### config.mk
export PLATFORM = ihp-sg13g2
export DESIGN_NAME = gate_tester
export DESIGN_NICKNAME = d
export VERILOG_FILES = /design/src/rtl/gate_tester.sv
export SDC_FILE = /design/constraint.sdc
export NUM_CORES = 1
export LEC_CHECK = 0
export ABC_AREA = 0
export BUFFER_PORTS_ARGS = -buffer_cell sg13g2_buf_4
export CORE_UTILIZATION = 31
export CTS_CLUSTER_SIZE = 7
export DETAILED_ROUTE_END_ITERATION = 8
export GPL_TIMING_DRIVEN = 0
export SYNTH_ARGS = -nofsm -noshare
export SYNTH_HDL_FRONTEND = slang
export SYNTH_SLANG_ARGS = --single-unit
### constraint.sdc
create_clock -name clk -period 1.5 [get_ports clk]
set_clock_uncertainty 0.1 [all_clocks]
set_input_delay 0.075 -clock clk [delete_from_list [all_inputs] [get_ports clk]]
set_output_delay 0.075 -clock clk [all_outputs]
set_load 0.005 [all_outputs]
### src/rtl/gate_tester.sv
// Self-checking stimulus/response engine for a 2-input combinational gate:
// walks {a,b} through 00..11, samples y at the end of each hold window, reports mismatches.
module gate_tester #(
  parameter logic [3:0]  TRUTH = 4'b1000,
  parameter int unsigned HOLD  = 10
) (
  input  logic       clk,
  input  logic       rst,
  input  logic       start,
  input  logic       y,
  output logic       a,
  output logic       b,
  output logic       busy,
  output logic       done,
  output logic       pass,
  output logic [2:0] err_count,
  output logic [3:0] fail_vec
);

  typedef enum logic [1:0] {
    ST_IDLE  = 2'd0,
    ST_APPLY = 2'd1,
    ST_FIN   = 2'd2
  } state_t;

  localparam logic [7:0] HOLD_LAST = 8'(HOLD - 1);

  function automatic logic vec_mismatch(input logic [3:0] truth,
                                        input logic [1:0] idx,
                                        input logic       y_val);
    return y_val != truth[idx];
  endfunction

  state_t     state_r, state_s;
  logic [1:0] vec_r, vec_s;
  logic [7:0] hcnt_r, hcnt_s;
  logic       a_s, b_s, busy_s, done_s, pass_s;
  logic [2:0] err_s;
  logic [3:0] fail_s;

  // Next-state and next-output logic for the run sequencer.
  always_comb begin
    state_s = state_r;
    vec_s   = vec_r;
    hcnt_s  = hcnt_r;
    a_s     = a;
    b_s     = b;
    busy_s  = busy;
    done_s  = 1'b0;
    pass_s  = pass;
    err_s   = err_count;
    fail_s  = fail_vec;

    case (state_r)
      ST_IDLE: begin
        a_s    = 1'b0;
        b_s    = 1'b0;
        busy_s = 1'b0;
        if (start) begin
          err_s   = 3'd0;
          fail_s  = 4'b0000;
          pass_s  = 1'b0;
          vec_s   = 2'd0;
          hcnt_s  = 8'd0;
          busy_s  = 1'b1;
          state_s = ST_APPLY;
        end else begin
          vec_s  = 2'd0;
          hcnt_s = 8'd0;
        end
      end

      ST_APPLY: begin
        busy_s = 1'b1;
        hcnt_s = hcnt_r + 8'd1;
        if (hcnt_r == HOLD_LAST) begin
          if (vec_mismatch(TRUTH, vec_r, y)) begin
            err_s         = err_count + 3'd1;
            fail_s[vec_r] = 1'b1;
          end else begin
            err_s = err_count;
          end
          // Verdict is registered together with done, so it uses the updated count.
          if (vec_r == 2'd3) begin
            state_s = ST_FIN;
            busy_s  = 1'b0;
            done_s  = 1'b1;
            a_s     = 1'b0;
            b_s     = 1'b0;
            hcnt_s  = 8'd0;
            pass_s  = (err_s == 3'd0);
          end else begin
            vec_s      = vec_r + 2'd1;
            hcnt_s     = 8'd0;
            {a_s, b_s} = vec_r + 2'd1;
          end
        end else begin
          {a_s, b_s} = vec_r;
        end
      end

      ST_FIN: begin
        state_s = ST_IDLE;
        busy_s  = 1'b0;
        a_s     = 1'b0;
        b_s     = 1'b0;
        vec_s   = 2'd0;
        hcnt_s  = 8'd0;
      end

      default: begin
        state_s = ST_IDLE;
        busy_s  = 1'b0;
        a_s     = 1'b0;
        b_s     = 1'b0;
        vec_s   = 2'd0;
        hcnt_s  = 8'd0;
      end
    endcase
  end

  // State, counters and all outputs are registered; rst clears them immediately.
  always_ff @(posedge clk or posedge rst) begin
    if (rst) begin
      state_r   <= ST_IDLE;
      vec_r     <= 2'd0;
      hcnt_r    <= 8'd0;
      a         <= 1'b0;
      b         <= 1'b0;
      busy      <= 1'b0;
      done      <= 1'b0;
      pass      <= 1'b0;
      err_count <= 3'd0;
      fail_vec  <= 4'b0000;
    end else begin
      state_r   <= state_s;
      vec_r     <= vec_s;
      hcnt_r    <= hcnt_s;
      a         <= a_s;
      b         <= b_s;
      busy      <= busy_s;
      done      <= done_s;
      pass      <= pass_s;
      err_count <= err_s;
      fail_vec  <= fail_s;
    end
  end

endmodule

[Yosys cells after proc, flatten, opt, wreduce, memory -nomap -nowiden]
Index checks and enable logic that the tools add are counted.
Storage, ports and cells
  bits in registers: 24
  output and inout bits: 12
  input bits: 4
Cells by class
  bitwise operators: 1
  reduce and logical (&&, ||, !) cells: 9
  equality and inequality tests: 9
  $lt $le $gt $ge: 2
  mux-type cells: 40
  add/subtract/negate cells: 3
Operator list (number)
  1-bit two-way mux: 17
  8-bit two-way mux: 2
  3-bit two-way mux: 5
  2-bit two-way mux: 6
  4-bit two-way mux: 3
  2-bit inequality test (second input constant): 5
  8-bit by 1-bit adder with 8-bit output (second input constant): 1
  8-bit by 4-bit == test with 1-bit output (second input constant): 1
  4-bit one-hot mux with 2 select lines: 1
  4-bit AND reduction: 2
  3-bit one-hot mux with 2 select lines: 1
  3-bit AND reduction: 2
  4-bit OR: 1
  1-bit one-hot mux with 2 select lines: 2
  2-bit one-hot mux with 2 select lines: 1
  3-bit by 1-bit adder with 3-bit output (second input constant): 1
  3-bit logical NOT: 1
  2-bit by 3-bit less-than comparator with 1-bit output (second input constant): 1
  2-bit by 1-bit adder with 2-bit output (second input constant): 1
  1-bit binary-select mux with 2-bit select: 1
  1-bit demux with 2-bit select: 1
  2-bit by 1-bit == test with 1-bit output (second input constant): 1
  2-bit == test (second input constant): 1
  2-bit by 1-bit greater-or-equal comparator with 1-bit output (second input constant): 1
  5 further kinds: 5

[Logic depth before layout (Yosys ltp)]
Gate-level depths: netlist (run 1).
  depth in word-level cells: 10
  gate-level depth with buffers: 5
  depth with buffers taken out: 4

[Worst setup path before layout (run 1)]
Ideal clock, no wire load.
  path kind: register -> register
  start: register hcnt_r[4]
  end: register pass
  required time: 1.278 ns
  data arrival time: 0.912 ns
  path buffers: 1
  cell stages (with the launch flop): 6
  period minus slack after synthesis: 1.134 ns
  library setup time: 0.122 ns
  slack: 0.366 ns
  cell sequence: dfrbpq_1 > nor4_2 > nand4_1 > buf_4 > o21ai_1 > mux2_1
Between the ends
  longest elaborated chain between the ends: 3
Ends and longest elaborated chain
  start: declaration: line 36  | logic [7:0] hcnt_r, hcnt_s;
  start signal: assignment: line 138  | hcnt_r <= hcnt_s;
  8-bit by 4-bit == test with 1-bit output: line 76  | if (hcnt_r == HOLD_LAST) begin
  2-bit inequality test (no source line)
  4-bit AND reduction (no source line)
  end signal: assignment: line 143  | pass <= pass_s;
  end: declaration: line 15  | output logic pass,
Every way passes these cells.
A chain may end at the register's enable or synchronous reset.

[Worst setup path in the final report (run 1)]
  start: register hcnt_r[5]
  end: register pass
Same word-level chain as after synthesis.

==> results of run 1 <==
## worst max-delay path by stage
stage,end,slack (ns),cells past startpoint
4_1_cts,pass$_DFFE_PP0P_,0.12,6
5_1_grt,pass$_DFFE_PP0P_,0.006,6
6_report,pass$_DFFE_PP0P_,0.14,6
3_5_place_dp,pass$_DFFE_PP0P_,0.13,6
2_1_floorplan,pass$_DFFE_PP0P_,0.37,5
3_3_place_gp,pass$_DFFE_PP0P_,0.29,5
## state kept, by name, indices dropped and copies added (netlist names)
| signal | count |
|---|---|
| a | 1 |
| b | 1 |
| busy | 1 |
| done | 1 |
| err_count | 3 |
| fail_vec | 4 |
| hcnt_r | 8 |
| pass | 1 |
| state_r | 2 |
| vec_r | 2 |
## layout make-up
type | instances | share of cell area [%]
inverters | 5 | 1.09
repair buffers | 21 | 10.5
multi-input cells | 86 | 37.3
plain buffers | 2 | 0.876
clock buffers | 5 | 2.92
flip-flops and latches | 24 | 47.3
## through the flow
step           power [mW]  area [um2]
2_1_floorplan        1.08        2150
3_3_place_gp         1.13        2370
3_5_place_dp         1.14        2410
4_1_cts              1.39        2490
5_1_grt              1.45        2490
6_report             1.38        2490
## tightest hold or removal path: cells and delay by family
kind,cells,cell delay (ns)
AO/OA/AOI/OAI,1,0.03
buffers and inverters,1,0.07
AND/OR/NAND/NOR,1,0.10
## logic make-up after synthesis
family | Yosys count | synth area share (%)
DFF | 24 | 54.6
buffers and inverters | 7 | 2.28
muxes | 5 | 4.22
AOI/OAI and AO/OA | 10 | 4.55
and+or+nand+nor | 61 | 27.6
xor gates and xnor gates | 10 | 6.75
## synth_stat cells (2+ instances only)
cell / instances / area share (%)
dfrbpq_1: 24 / 55
nor2_1: 13 / 4.4
nand2_1: 10 / 3.4
o21ai_1: 6 / 2.5
inv_1: 5 / 1.3
mux2_1: 5 / 4.2
nand2b_1: 5 / 2.1
nand3_1: 5 / 2.1
nor3_1: 5 / 2.1
xnor2_1: 5 / 3.4
xor2_1: 5 / 3.4
or4_1: 4 / 2.7
and2_1: 3 / 1.3
nand4_1: 3 / 1.5
a21o_1: 2 / 1.2
a21oi_1: 2 / 0.84
and4_1: 2 / 1.3
nor2b_1: 2 / 0.84
nor4_1: 2 / 1.0
## where the power goes
| group | switching, mW | internal (mW) |
|---|---|---|
| combinational | 0.0690 | 0.0832 |
| clock | 0.132 | 0.123 |
| sequential | 0.0395 | 0.937 |
## metal layers
layer	vias to the layer above	wire length, um	global-route usage, %
Metal1	476	-	-
Metal2	393	1840	9.59
Metal3	2	1370	5.07
Metal4	0	7	0
Metal5	-	0	0
==> qor.csv, run 1 <==
stage,metric,value,unit
detailed_routing,Vias,871,
floorplan,Die W,118,um
final_layout,Non-Filler Instances,143,
final_layout,synth-to-layout area growth,15.5,%
clock_tree,cts repair resizes,0,
timing,Post-Route Setup TNS,0,ns
logic_synthesis,register bit total from synthesis,24,
detailed_routing,vias per cell,6.09,
power,Static Leak,269,nW
global_routing,first-pass GRT wire length,5.49,mm
setup_path,Reg2Reg Capture Point,pass$_DFFE_PP0P_,
logic_synthesis,dominant synthesized flop cell,dfrbpq_1,
setup_path,critical path startpoint category,flip-flop,
setup_path,critical path's largest stage delay,0.23,ns
floorplan,Die Y,118,um
setup_path,critical path buffer and inverter count,2,
flow_run,max-cap violations,0,
setup_path,Worst Path Max Fanout,8,
final_layout,diode count,0,
floorplan,core footprint,6590,um2
final_layout,share of layout cells above drive strength 1,18.2,%
clock_tree,"Reg clk slew, reported paths",0.05,ns
place,RD Place Congestion,0.447,
setup_path,Worst EP required,1.48,ns
clock_tree,# Post-CTS Setup Buffers,0,
timing,max-fanout violation count,0,
global_routing,antenna violations before repair,0,
global_routing,gr ovfl total,0,
setup_path,CP arrival,1.34,ns
detailed_routing,DRC,0,
timing,setup violators final,0,
clock_tree,Skew-Pair Late Insertion Delay,0.19,ns
min_path,Hold Path Origin,start,
timing,post-route setup slack,0.139,ns
final_layout,"commonest non-fill, non-tap cell in the layout",dfrbpq_1,
logic_synthesis,Post-Syn Area per Cell,18.4,um2
logic_synthesis,post-synthesis sequential area ratio,54.6,%
setup_path,CP Cell Sequence,nor4_2 -> nand4_1 -> buf_4 -> buf_1 -> o21ai_1 -> mux2_1,
global_routing,vias in the first global route,942,
floorplan,total die area,14000,um2
clock_tree,CTS Buf Count,5,
setup_path,Worst setup EP type,flip-flop,
place,DP Cell Count,138,
logic_synthesis,syn nets,121,
setup_path,worst r2r path cells,6,
detailed_routing,Final ANT Viol Nets,0,
floorplan,n_taps,0,
min_path,hold-critical path depth,3,
timing,fin. max-slew vios,0,
outcome,status,"complete, no violations",
clock_tree,Clock Path Buffers,2,
setup_path,slowest CP cell,dfrbpq_1,
logic_synthesis,synthesized instance count,117,
power,pwr/cell area,557,nW/um2
power,"IR drop worst, VDD",2.03,mV
final_layout,Finished Core Util,37.7,%
detailed_routing,post-DR wirelength/cell,22.5,um
timing,unrepaired setup endpoints after global routing,no,
final_layout,Multi-input gate area,927,um2
global_routing,total track usage,3.52,%
setup_path,r2r setup slk,0.14,ns
place,Port Buf Inserts,15,
timing,Fin. Hold Viols,0,
setup_path,FF-to-FF Start,hcnt_r[5]$_DFF_PP0_,
final_layout,register area,1180,um2
final_layout,most frequent cells in the layout,"dfrbpq_1 (24), buf_4 (21), nor2_1 (13), nand2_1 (10), buf_1 (7)",
place,dpl hpwl,2.49,mm
timing,Tcrit/Tclk final,90.8,%
clock_tree,CTS hold repair buffers,0,
setup_path,"Worst Path Class, Setup",reg -> reg,
clock_tree,htree depth,2,
logic_synthesis,Netlist cell types,28,
global_routing,largest net degree at the start of global routing,9,
timing,worst rel slew slack,91.1,%
setup_path,Top delay family on crit path,simple AND/OR/NAND/NOR gates,
min_path,Worst Hold Path EP,fail_vec[1]$_DFFE_PP0P_,
logic_synthesis,Synth Cell Area,2150,um2
place,Post-Place Setup Slack,0.135,ns
floorplan,Starting Density,32.6,%
timing,hold slack final,0.0150,ns
clock_tree,CTS tree,built,
clock_tree,clock sinks,24,
detailed_routing,DRT Pass-1 Iters,4,
setup_path,crit path from,hcnt_r[5]$_DFF_PP0_,
logic_synthesis,YS warnings,1,
final_layout,Filler Cell Count,419,
clock_tree,Root Driver,buf_4,
min_path,Hold Crit Class,in -> reg,
timing,min cycle time layout,1.36,ns
floorplan,num rows,21,
timing,Achievable Freq,735,MHz
detailed_routing,drt initial violations,47,
floorplan,Top Ports,16,
detailed_routing,routed wire length,3.22,mm
timing,worst slew pin tran,0.224,ns
final_layout,"Net count, final",149,
No activity file was read; power rests on OpenSTA's default activity.
==> run 2, diff against run 1 <==
Settings changed: CORE_AREA set to 18 18 81 84, CORE_UTILIZATION 31 to not set, DIE_AREA set to 0 0 99 102, PLACE_DENSITY set to 0.79.
==> run 2 against run 1 <==
Critical path type unchanged; largest cell class unchanged; die area fell by 28%; critical endpoint is now fail_vec[0]$_DFFE_PP0P_; maximum frequency increased by 0.88%; via count rose by 3.0%.
==> qor.csv, run 2 (synthesis results as in run 1) <==
stage,metric,value,unit,change
outcome,status,"complete, no violations",,
setup_path,CP Cell Sequence,nor4_2 -> nand4_1 -> buf_4 -> buf_1 -> or4_1 -> o21ai_1,,
min_path,Hold Crit Class,in -> reg,,
place,dpl hpwl,2.59,mm,+3.8%
timing,post-route setup slack,0.150,ns,+0.0119 ns
setup_path,Worst EP required,1.47,ns,about the same
global_routing,first-pass GRT wire length,5.97,mm,+8.6%
detailed_routing,vias per cell,6.14,,+0.87%
detailed_routing,Metal3 wire length,1.38,mm,+1.0%
global_routing,largest net degree at the start of global routing,9,,unchanged
place,RD Place Congestion,0.436,,-2.5%
setup_path,Worst Path Max Fanout,8,,unchanged
floorplan,Top Ports,16,,unchanged
clock_tree,cts repair resizes,0,,unchanged
setup_path,slowest CP cell,dfrbpq_1,,
floorplan,Die Y,102,um,-14%
final_layout,synth-to-layout area growth,15.7,%,
final_layout,number of flip-flops in the largest register,8,,unchanged
clock_tree,CTS tree,built,,
final_layout,cell area after layout,2490,um2,+0.15%
global_routing,total track usage,5.33,%,+1.8 points
clock_tree,CTS Buf Count,5,,unchanged
global_routing,antenna violations before repair,0,,unchanged
setup_path,critical path startpoint category,flip-flop,,
final_layout,"commonest non-fill, non-tap cell in the layout",dfrbpq_1,,
global_routing,vias in the first global route,984,,+4.5%
clock_tree,clock sinks,24,,unchanged
setup_path,Top delay family on crit path,simple AND/OR/NAND/NOR gates,,
detailed_routing,Vias,897,,+3.0%
detailed_routing,DRT Pass-1 Iters,4,,unchanged
floorplan,core footprint,4010,um2,-39%
floorplan,Die W,99,um,-16%
clock_tree,htree depth,2,,unchanged
clock_tree,Skew-Pair Late Insertion Delay,0.20,ns,about the same
clock_tree,Clock Path Buffers,2,,unchanged
place,Port Buf Inserts,15,,unchanged
final_layout,most frequent cells in the layout,"dfrbpq_1 (24), buf_4 (16), nor2_1 (13), nand2_1 (10), buf_1 (9)",,
timing,fin. max-slew vios,0,,unchanged
timing,Post-Route Setup TNS,0,ns,unchanged
setup_path,"Worst Path Class, Setup",reg -> reg,,
timing,Tcrit/Tclk final,90.0,%,-0.79 points
timing,min cycle time layout,1.35,ns,-0.0119 ns
power,"IR drop worst, VDD",5.67,mV,+180%
floorplan,n_taps,0,,unchanged
setup_path,r2r setup slk,0.15,ns,about the same
final_layout,"Net count, final",152,,+2.0%
power,Static Leak,106,nW,-60%
clock_tree,"Reg clk slew, reported paths",0.07,ns,+0.02 ns
final_layout,Top Registers,"hcnt_r x8, fail_vec x4, err_count x3",,
detailed_routing,Metal4 wire length,53,um,+660%
floorplan,total die area,10100,um2,-28%
floorplan,num rows,17,,-19%
setup_path,CP arrival,1.32,ns,-0.02 ns
final_layout,Largest Register,hcnt_r,,
setup_path,critical path's largest stage delay,0.24,ns,about the same
timing,setup violators final,0,,unchanged
flow_run,max-cap violations,0,,unchanged
detailed_routing,routed wire length,3.46,mm,+7.6%
detailed_routing,DRC,0,,unchanged
global_routing,gr ovfl total,0,,unchanged
floorplan,Starting Density,53.7,%,+21 points
timing,unrepaired setup endpoints after global routing,no,,
timing,worst slew pin tran,0.240,ns,+0.0156 ns
power,pwr/cell area,533,nW/um2,-4.3%
timing,worst rel slew slack,90.4,%,-0.62 points
setup_path,critical path buffer and inverter count,2,,unchanged
detailed_routing,drt initial violations,94,,+100%
detailed_routing,post-DR wirelength/cell,23.7,um,+5.4%
timing,Fin. Hold Viols,0,,unchanged
timing,max-fanout violation count,0,,unchanged
detailed_routing,Final ANT Viol Nets,0,,unchanged
setup_path,Worst setup EP type,flip-flop,,
place,Post-Place Setup Slack,0.176,ns,+0.0408 ns
place,Post-DP Area,2430,um2,+0.60%
detailed_routing,DRT Metal2 WL,2.03,mm,+10%
clock_tree,Root Driver,buf_2,,
final_layout,diode count,0,,unchanged
timing,Achievable Freq,741,MHz,+0.88%
final_layout,share of layout cells above drive strength 1,17.8,%,-0.37 points
==> run 2: tightest hold or removal path: stages <==
cell	delay (ns)
buf_4	0.07
inv_1	0.03
or4_1	0.08
a21oi_1	0.06
==> run 2: report_power, final <==
| part | switching [mW] | total (mW) | internal (mW) |
|---|---|---|---|
| Combinational | 0.0720 | 0.157 | 0.0854 |
| Clock | 0.127 | 0.194 | 0.0669 |
| Sequential | 0.0428 | 0.974 | 0.932 |
==> run 2: final timing paths <==
| check | from | cells after the start | end |
|---|---|---|---|
| worst max-delay path | hcnt_r[4]$_DFF_PP0_ | 6 | fail_vec[0]$_DFFE_PP0P_ |
| worst max register to register | hcnt_r[4]$_DFF_PP0_ | 6 | fail_vec[0]$_DFFE_PP0P_ |
| max in group asynchronous | rst | 4 | hcnt_r[1]$_DFF_PP0_ |
| worst min register to register | fail_vec[2]$_DFFE_PP0P_ | 2 | fail_vec[2]$_DFFE_PP0P_ |
| worst min-delay path | y | 4 | fail_vec[1]$_DFFE_PP0P_ |
| min in group asynchronous | rst | 4 | err_count[1]$_DFFE_PP0P_ |
==> run 2: cell type report <==
type                            count  area (um2)
Fill cell                         215        1520
Sequential cell                    24        1180
Multi-Input combinational cell     86         927
Timing Repair Buffer               24         292
Clock buffer                        5        45.4
Inverter                            5        27.2
Buffer                              2        21.8
==> run 2: stage by stage <==
step,power [mW],hold slack (ns),std cells,utilization [%]
2_1_floorplan,1.08,0.115,117,-
3_3_place_gp,1.13,0.173,132,59.1
3_5_place_dp,1.15,0.178,140,60.5
4_1_cts,1.34,0.0306,146,62.1
5_1_grt,1.38,0.0361,146,62.1
6_report,1.33,0.0505,146,62.1
==> run 2: metal layers <==
layer	track usage (%)	part of all wire (%)
Metal2	14.0	59
Metal3	7.95	40
Metal4	0	1.5
Metal5	0	0
==> run 2: repair_timing <==
| action | CTS | global route |
|---|---|---|
| hold endpoints to repair | 1 | 0 |
| setup buffers | 0 | 0 |
| hold buffers | 1 | 0 |
